[config.mk]
export PLATFORM = asap7
export DESIGN_NAME = ex_wb_pipe_2l
export DESIGN_NICKNAME = d
export VERILOG_FILES = /design/src/rtl/ex_wb_pipe_2l.sv
export SDC_FILE = /design/constraint.sdc
export NUM_CORES = 1
export LEC_CHECK = 0
export ABC_AREA = 1
export BUFFER_PORTS_ARGS = -buffer_cell BUFx2_ASAP7_75t_R
export CAP_MARGIN = 15
export CORE_AREA = 1 1 19.6 19.8
export CORNER = BC
export DETAILED_ROUTE_END_ITERATION = 10
export DIE_AREA = 0 0 20.6 20.8
export GPL_TIMING_DRIVEN = 1
export HOLD_SLACK_MARGIN = 10.0
export PLACE_DENSITY = 0.82
export SLEW_MARGIN = 20
export SYNTH_ARGS = -nofsm -noshare
export SYNTH_HDL_FRONTEND = slang
export SYNTH_SLANG_ARGS = --single-unit
[constraint.sdc]
# times in ps, capacitances in fF
create_clock -name clock -period 565 [get_ports clock]
set_input_delay 113 -clock clock [delete_from_list [all_inputs] [get_ports clock]]
set_output_delay 113 -clock clock [all_outputs]
set_load 5 [all_outputs]
[src/rtl/ex_wb_pipe_2l.sv]
// Two-lane EX1->EX2 writeback staging: combinational EX1 forward pairs,
// registered EX2 commit pairs with late-result muxing, and load-use interlock.
module ex_wb_pipe_2l #(
  parameter logic [5:0] ZZR_ID = 6'h3F,
  parameter int         CNT_W  = 32
) (
  input  logic             clock,
  input  logic             reset,
  input  logic             hold,
  input  logic [5:0]       exIdRnA,
  input  logic [63:0]      exValRnA,
  input  logic             exHeldA,
  input  logic [5:0]       exIdRnB,
  input  logic [63:0]      exValRnB,
  input  logic             exHeldB,
  input  logic [63:0]      ex2ValA,
  input  logic [63:0]      ex2ValB,
  input  logic [5:0]       decIdRs,
  input  logic [5:0]       decIdRt,
  input  logic [5:0]       decIdRu,
  input  logic [5:0]       decIdRv,
  output logic [5:0]       regIdRnA1,
  output logic [63:0]      regValRnA1,
  output logic [5:0]       regIdRnB1,
  output logic [63:0]      regValRnB1,
  output logic [5:0]       regIdRnA2,
  output logic [63:0]      regValRnA2,
  output logic [5:0]       regIdRnB2,
  output logic [63:0]      regValRnB2,
  output logic             stall,
  output logic [CNT_W-1:0] stallCnt
);

  localparam logic [CNT_W-1:0] CNT_ONE = {{(CNT_W-1){1'b0}}, 1'b1};

  logic [5:0]       id2a_q,   id2a_d,   id2b_q,   id2b_d;
  logic [63:0]      val2a_q,  val2a_d,  val2b_q,  val2b_d;
  logic             held2a_q, held2a_d, held2b_q, held2b_d;
  logic [CNT_W-1:0] stall_cnt_q, stall_cnt_d;
  logic             hit_a_s, hit_b_s, stall_s;

  // Load-use detect: only an EX1 result still pending with a real destination blocks decode.
  always_comb begin
    hit_a_s = 1'b0;
    hit_b_s = 1'b0;
    if (exHeldA && (exIdRnA != ZZR_ID)) begin
      hit_a_s = (decIdRs == exIdRnA) || (decIdRt == exIdRnA) ||
                (decIdRu == exIdRnA) || (decIdRv == exIdRnA);
    end else begin
      hit_a_s = 1'b0;
    end
    if (exHeldB && (exIdRnB != ZZR_ID)) begin
      hit_b_s = (decIdRs == exIdRnB) || (decIdRt == exIdRnB) ||
                (decIdRu == exIdRnB) || (decIdRv == exIdRnB);
    end else begin
      hit_b_s = 1'b0;
    end
    stall_s = hit_a_s || hit_b_s;
  end

  // Next-state for EX2 staging and the interlock counter; hold freezes everything.
  always_comb begin
    id2a_d      = id2a_q;
    val2a_d     = val2a_q;
    held2a_d    = held2a_q;
    id2b_d      = id2b_q;
    val2b_d     = val2b_q;
    held2b_d    = held2b_q;
    stall_cnt_d = stall_cnt_q;
    if (!hold) begin
      id2a_d   = exIdRnA;
      val2a_d  = exValRnA;
      held2a_d = exHeldA;
      id2b_d   = exIdRnB;
      val2b_d  = exValRnB;
      held2b_d = exHeldB;
      if (stall_s) begin
        stall_cnt_d = stall_cnt_q + CNT_ONE;
      end else begin
        stall_cnt_d = stall_cnt_q;
      end
    end else begin
      stall_cnt_d = stall_cnt_q;
    end
  end

  // State registers; reset wins over hold and drops any pending late result.
  always_ff @(posedge clock) begin
    if (reset) begin
      id2a_q      <= ZZR_ID;
      val2a_q     <= 64'h0;
      held2a_q    <= 1'b0;
      id2b_q      <= ZZR_ID;
      val2b_q     <= 64'h0;
      held2b_q    <= 1'b0;
      stall_cnt_q <= {CNT_W{1'b0}};
    end else begin
      id2a_q      <= id2a_d;
      val2a_q     <= val2a_d;
      held2a_q    <= held2a_d;
      id2b_q      <= id2b_d;
      val2b_q     <= val2b_d;
      held2b_q    <= held2b_d;
      stall_cnt_q <= stall_cnt_d;
    end
  end

  assign regIdRnA1  = exHeldA ? ZZR_ID : exIdRnA;
  assign regValRnA1 = exValRnA;
  assign regIdRnB1  = exHeldB ? ZZR_ID : exIdRnB;
  assign regValRnB1 = exValRnB;

  assign regIdRnA2  = id2a_q;
  assign regValRnA2 = held2a_q ? ex2ValA : val2a_q;
  assign regIdRnB2  = id2b_q;
  assign regValRnB2 = held2b_q ? ex2ValB : val2b_q;

  assign stall      = stall_s;
  assign stallCnt   = stall_cnt_q;

endmodule

---- Word-level counts from Yosys, hierarchy flattened ----
Index checks and enable logic that the tools add are counted.
storage, ports and cells
  output and inout port bits .............. 313
  logic and storage cells ................. 35
  input port bits ......................... 297
  register bits after elaboration ......... 174
operators by class
  reduce and logical (&&, ||, !) cells .... 10
  eq/ne operators ......................... 10
  $add $sub $neg .......................... 1
  bitwise logic cells ..................... 1
  muxes and demuxes ....................... 6
operator list
  operator                                                          count
  64-bit two-way mux                                                2
  6-bit equality test                                               8
  32-bit by 1-bit adder with 32-bit output (second input constant)  1
  6-bit two-way mux                                                 2
  6-bit inequality test (second input constant)                     2
  1-bit logical OR                                                  7
  1-bit logical AND                                                 2
  1-bit two-way mux                                                 2
  2-bit AND reduction                                               1
  1-bit NOT                                                         1

---- Depth between registers and ports, before layout ----
  depth after elaboration ................. 7
  depth in mapped cells ................... 11
  gate-level depth less buffers ........... 10

---- Least setup slack after synthesis ----
OpenSTA, ideal clock, no wires.
  path kind ............................... input port to output port
  from .................................... in exIdRnB[1]
  to ...................................... out stall
  buffers on the path ..................... 2
  arrival ................................. 251.9 ps
  slack ................................... 200.1 ps
  stages .................................. 9
  required time ........................... 452.0 ps
  cells stage by stage .................... BUFx3 -> XNOR2x2 -> NAND2x1 -> NOR2x1 -> NAND2x1 -> NAND2x1 -> OAI21x1 -> NAND2x1 -> BUFx3
on the way
  longest elaborated chain between the ends .. 6
  elaborated cells between the ends (all ways) .. 11
  those cells by class .................... eq/ne: 5; mux: 1; reduce/logical: 5
RTL lines
  element                         RTL line  source
  from (decl)                     13        input logic [5:0] exIdRnB,
  6-bit equality test             53        hit_b_s = (decIdRs == exIdRnB) || (decIdRt == exIdRnB) ||
  1-bit logical OR (2 in series)  53
  1-bit logical OR                54        (decIdRu == exIdRnB) || (decIdRv == exIdRnB);
  1-bit two-way mux *             52        if (exHeldB && (exIdRnB != ZZR_ID)) begin
  1-bit logical OR *              58        stall_s = hit_a_s || hit_b_s;
  to (decl)                       30        output logic stall,
Every way passes the cells marked *; elsewhere a longest branch is shown, timed or not.

---- Final worst setup path ----
  from .................................... in exIdRnA[3]
  to ...................................... out stall
on the way
  longest elaborated chain between the ends .. 6
  elaborated cells between the ends (all ways) .. 11
  those cells by class .................... eq/ne: 5; mux: 1; reduce/logical: 5
RTL lines
  element                         RTL line  source
  from (decl)                     10        input logic [5:0] exIdRnA,
  6-bit equality test             47        hit_a_s = (decIdRs == exIdRnA) || (decIdRt == exIdRnA) ||
  1-bit logical OR (2 in series)  47
  1-bit logical OR                48        (decIdRu == exIdRnA) || (decIdRv == exIdRnA);
  1-bit two-way mux *             46        if (exHeldA && (exIdRnA != ZZR_ID)) begin
  1-bit logical OR *              58
Marked as above.

==> out/summary.md <==
The run finished with clean final reports. In the post-synthesis netlist, the biggest area contributors are DFFHQNx1_ASAP7_75t_R, NAND2x1_ASAP7_75t_R, BUFx2_ASAP7_75t_R, OA211x2_ASAP7_75t_R, OA21x2_ASAP7_75t_R. The run gives 12.61% as the overall track demand over capacity in global routing.

The run gives 106.4 ps as the worst setup slack before clock tree synthesis. Cell with the largest stage delay on the worst path: NAND2x1_ASAP7_75t_R. The repair_antennas step left the layout with diodes totalling 0. Measured in cells, the most critical reg-to-reg path has a length of 9.

The final count of hold timing violations was 0. The first global-routing pass estimated 6802 um of wire. In this run the post-CTS setup repair buffer count came out at 0.

The worst setup path is captured at an output port. Entering global routing, the biggest net connects 117 pins. Counting every instance in the synthesized netlist gives 1347. Count of fill cells added during filler insertion: 1749. In this run the most critical hold path is launched from regIdRnA2[2]. The tools report the net count reported at finish as 2060.

The final critical-path share of the clock period works out to 82.07%. Counting every sink on the clock net gives 174. The tools report the total number of yosys warnings as 1. The worst register-to-register path ends at stallCnt[27].

The aggregate negative setup slack is 0 ps, and the number of buffer cells added on primary ports is 609. The final route contains 13640 vias. The clock input transition at the sequential cells of the worst setup and hold paths is 13 ps.

The clock passes through at most 2 buffers. The clock network latency to the later pin of the worst-skew pair was 65 ps; the net count of the mapped netlist was 1644. The buffers plus inverters on the worst setup path was 2. Walking the worst path, the cells encountered are BUFx2 > XNOR2x1 > NAND2x1 > NOR2x1 > NAND2x1 > NAND2x1 > OAI21x1 > NAND2x1 > BUFx2. The first detailed-routing pass ran for 4 iterations. Of the synthesized area, sequential elements account for 31.48%. Global placer's final weighted congestion: 0.6125. Clock tree synthesis inserted a total of 17 buffers.

The initial utilization of the core area, before any placement, comes to 46.70%. The largest total area in the synthesized netlist belongs to DFFHQNx1_ASAP7_75t_R. STA classifies the critical path startpoint as an input pin.

On the worst path, the slowest cell contributes a delay of 67 ps. Number of max-slew violations in the final report: 0. For the final database, setup skew stands at 4.335 ps.

The time the worst path needs with I/O delays and setup works out to 463.7 ps. The total of endpoints with negative setup slack in the final report is 0, and the worst endpoint data arrival time is 351 ps. Static timing analysis puts the maximum clock frequency at 2157 MHz. After legalization and detailed placement, the total HPWL measured 3762 um.

Buffers inserted to repair hold after CTS numbered 0. The share of synthesized area in the top cell type comes to 31.48%. The worst register-to-register path begins at stallCnt[0]. In the final layout, the share of cells above drive strength 1 is 55.74%. Total power: 1.425 mW.

The overall die height was 20.80 um. Relative to the synthesized area, the layout overhead comes to 24.75%. On the critical path the largest part of the delay comes from simple AND/OR/NAND/NOR gates. The critical path in this run is classified as in -> out.

In this run the worst hold path is classified as reg -> reg. Average cell area after synthesis: 0.1196 um^2. TritonCTS built the clock tree. The via count of the first global-routing pass is 12400. The tools report the hold path endpoint as regIdRnA2[2]. During I/O placement, the number of pins put on the boundary was 610.

The power per unit of standard cell area is 7088 mW/mm^2. Total number of placement rows: 69. In this design, the critical path's most frequently occurring cell is NAND2x1_ASAP7_75t_R. For the pin with the worst max-slew slack, the measured transition is 178.9 ps. Summed over all layers, the global routing overflow is 0. The tree is rooted in a BUFx4_ASAP7_75t_R. The logs give 319 for the DRC marker count from the first detailed-route iteration and 4 for the number of H-tree levels. Routed length per placed instance: 2.417 um.

The count of distinct cell types in the synthesized netlist is 26. The die covers 428.5 um^2. In this run, post-CTS repair resized a total of 0 instances. In this run the tightest slew margin relative to its limit is 44.09%.

Number of synthesized register bits: 174. Dividing the detail-routed via count by the number of cells gives 7.126. Summed over all cells, the static leakage comes to 125.4 nW.

Once detail routing completed, the nets flagged for antenna violations numbered 0. The floorplan step set the die width to 20.60 um. The total DRC errors in the routed layout came out at 0.

For this block, the routed nets add up to 4626 um of wire. Setup repair after global routing left no endpoint under its margin. The required time reported for the critical path endpoint is 452 ps. The region available for standard cell placement spans 345.1 um^2. Across all setup checks in the final design, the least slack found is 101.3 ps. Cells fill 58.26% of the core in the end. The summed instance area of the synthesized netlist was 161.2 um^2.

The setup check on the worst reg-to-reg path leaves a slack of 317 ps. The worst hold path was traced through 2 stages. The critical-path maximum fanout was 13; the maximum ir drop on the vdd rail was 2.708 mV. The tool flagged a number of max-cap violations equal to 0.
cells in the mapped netlist:
| library cell | n |
|---|---|
| OA21x2_ASAP7_75t_R | 128 |
| AOI21x1_ASAP7_75t_R | 34 |
| NAND3x1_ASAP7_75t_R | 11 |
| INVx1_ASAP7_75t_R | 74 |
| XOR2x2_ASAP7_75t_R | 22 |
| AOI22x1_ASAP7_75t_R | 1 |
| INVx2_ASAP7_75t_R | 1 |
| AO21x1_ASAP7_75t_R | 32 |
| OA211x2_ASAP7_75t_R | 128 |
| AND3x1_ASAP7_75t_R | 9 |
| OR2x2_ASAP7_75t_R | 4 |
| OR4x1_ASAP7_75t_R | 3 |
| XNOR2x1_ASAP7_75t_R | 18 |
| OAI21x1_ASAP7_75t_R | 20 |
| BUFx3_ASAP7_75t_R | 15 |
| XNOR2x2_ASAP7_75t_R | 26 |
| NAND2x2_ASAP7_75t_R | 2 |
| AND2x2_ASAP7_75t_R | 23 |
| NOR3x1_ASAP7_75t_R | 10 |
| NOR2x1_ASAP7_75t_R | 63 |
| DFFHQNx1_ASAP7_75t_R | 174 |
| OR3x1_ASAP7_75t_R | 1 |
| BUFx2_ASAP7_75t_R | 208 |
| AND4x1_ASAP7_75t_R | 3 |
| NAND2x1_ASAP7_75t_R | 336 |
| BUFx6f_ASAP7_75t_R | 1 |
layout make-up:
cell class | instances | area (um^2) | area share, %
Clock buffer | 23 | 4.826 | 2.400
Tap cell | 138 | 4.024 | 2.002
Multi-Input combinational cell | 874 | 90.50 | 45.01
Inverter | 75 | 3.310 | 1.646
Sequential cell | 174 | 50.80 | 25.27
Timing Repair Buffer | 621 | 45.96 | 22.86
Clock inverter | 9 | 1.633 | 0.8122
registers in the layout (all words and copies together) (netlist names):
name,cells
val2b_q,64
stallCnt,32
held2a_q,1
regIdRnA2,6
regIdRnB2,6
held2b_q,1
val2a_q,64
logic make-up (layout without fill, tap and decap cells):
logic type	count (synthesis)	in the layout	synth area share [%]
buffers and inverters	299	728	12.36
flip-flops	174	174	31.48
AND/OR/NAND/NOR	465	465	26.32
AO/OA/AOI/OAI	343	343	23.11
XOR/XNOR	66	66	6.731
cell usage in the layout (no fill, tap or decap), drive strengths merged:
| cell | instances |
|---|---|
| AOI21 | 34 |
| OR2 | 4 |
| AND4 | 3 |
| OAI21 | 20 |
| BUF | 644 |
| AND3 | 9 |
| OA211 | 128 |
| AOI22 | 1 |
| AO21 | 32 |
| XNOR2 | 44 |
| AND2 | 23 |
| NOR2 | 63 |
| NAND3 | 11 |
| INV | 81 |
| OR4 | 3 |
| CKINVDC | 3 |
| OA21 | 128 |
| DFFHQN | 174 |
| NOR3 | 10 |
| XOR2 | 22 |
| OR3 | 1 |
| NAND2 | 338 |
worst max-delay path by stage:
stage | startpoint | endpoint | depth (start not counted)
finish | exIdRnA[3] | stall | 9
detailed placement | exIdRnA[3] | stall | 9
CTS | exIdRnA[3] | stall | 9
floorplan | exIdRnB[1] | stall | 9
global route | exIdRnA[3] | stall | 9
global placement | exIdRnA[3] | stall | 9
metrics by stage:
step / hold WS (ps) / std cells / area, um^2
floorplan: 53.06 / 1347 / 161.2
global placement: 43.59 / 1881 / 194.4
detailed placement: 43.62 / 1882 / 194.6
global route: 44.78 / 1914 / 201.0
CTS: 44.10 / 1914 / 201.0
finish: 44.06 / 1914 / 201.0
worst reg2reg max path, stage by stage (launching register included):
cell and delay [ps]:
DFFHQNx1_ASAP7_75t_R 50, NOR2x1_ASAP7_75t_R 23, NAND2x2_ASAP7_75t_R 19, NOR2x1_ASAP7_75t_R 26, NAND2x2_ASAP7_75t_R 26, NOR3x1_ASAP7_75t_R 28
NAND3x1_ASAP7_75t_R 20, AOI21x1_ASAP7_75t_R 16, AND2x2_ASAP7_75t_R 24, NOR2x1_ASAP7_75t_R 7
per-layer routing:
metal	global-route usage [%]	routed length, um	share of wire (%)
M2	26.46	1516	33
M3	24.54	2113	46
M4	5.575	656	14
M5	5.309	339	7.3
M6	0	0	0
M7	0	0	0
power by group:
group / internal, mW / total [mW] / leakage (nW) / switching (mW)
clock network: 0.253 / 0.453 / 5.44 / 0.200
registers: 0.492 / 0.519 / 27.9 / 0.0276
logic: 0.206 / 0.453 / 92.1 / 0.247
total: 0.951 / 1.43 / 125 / 0.474
Power figures use the tool's default switching activity.
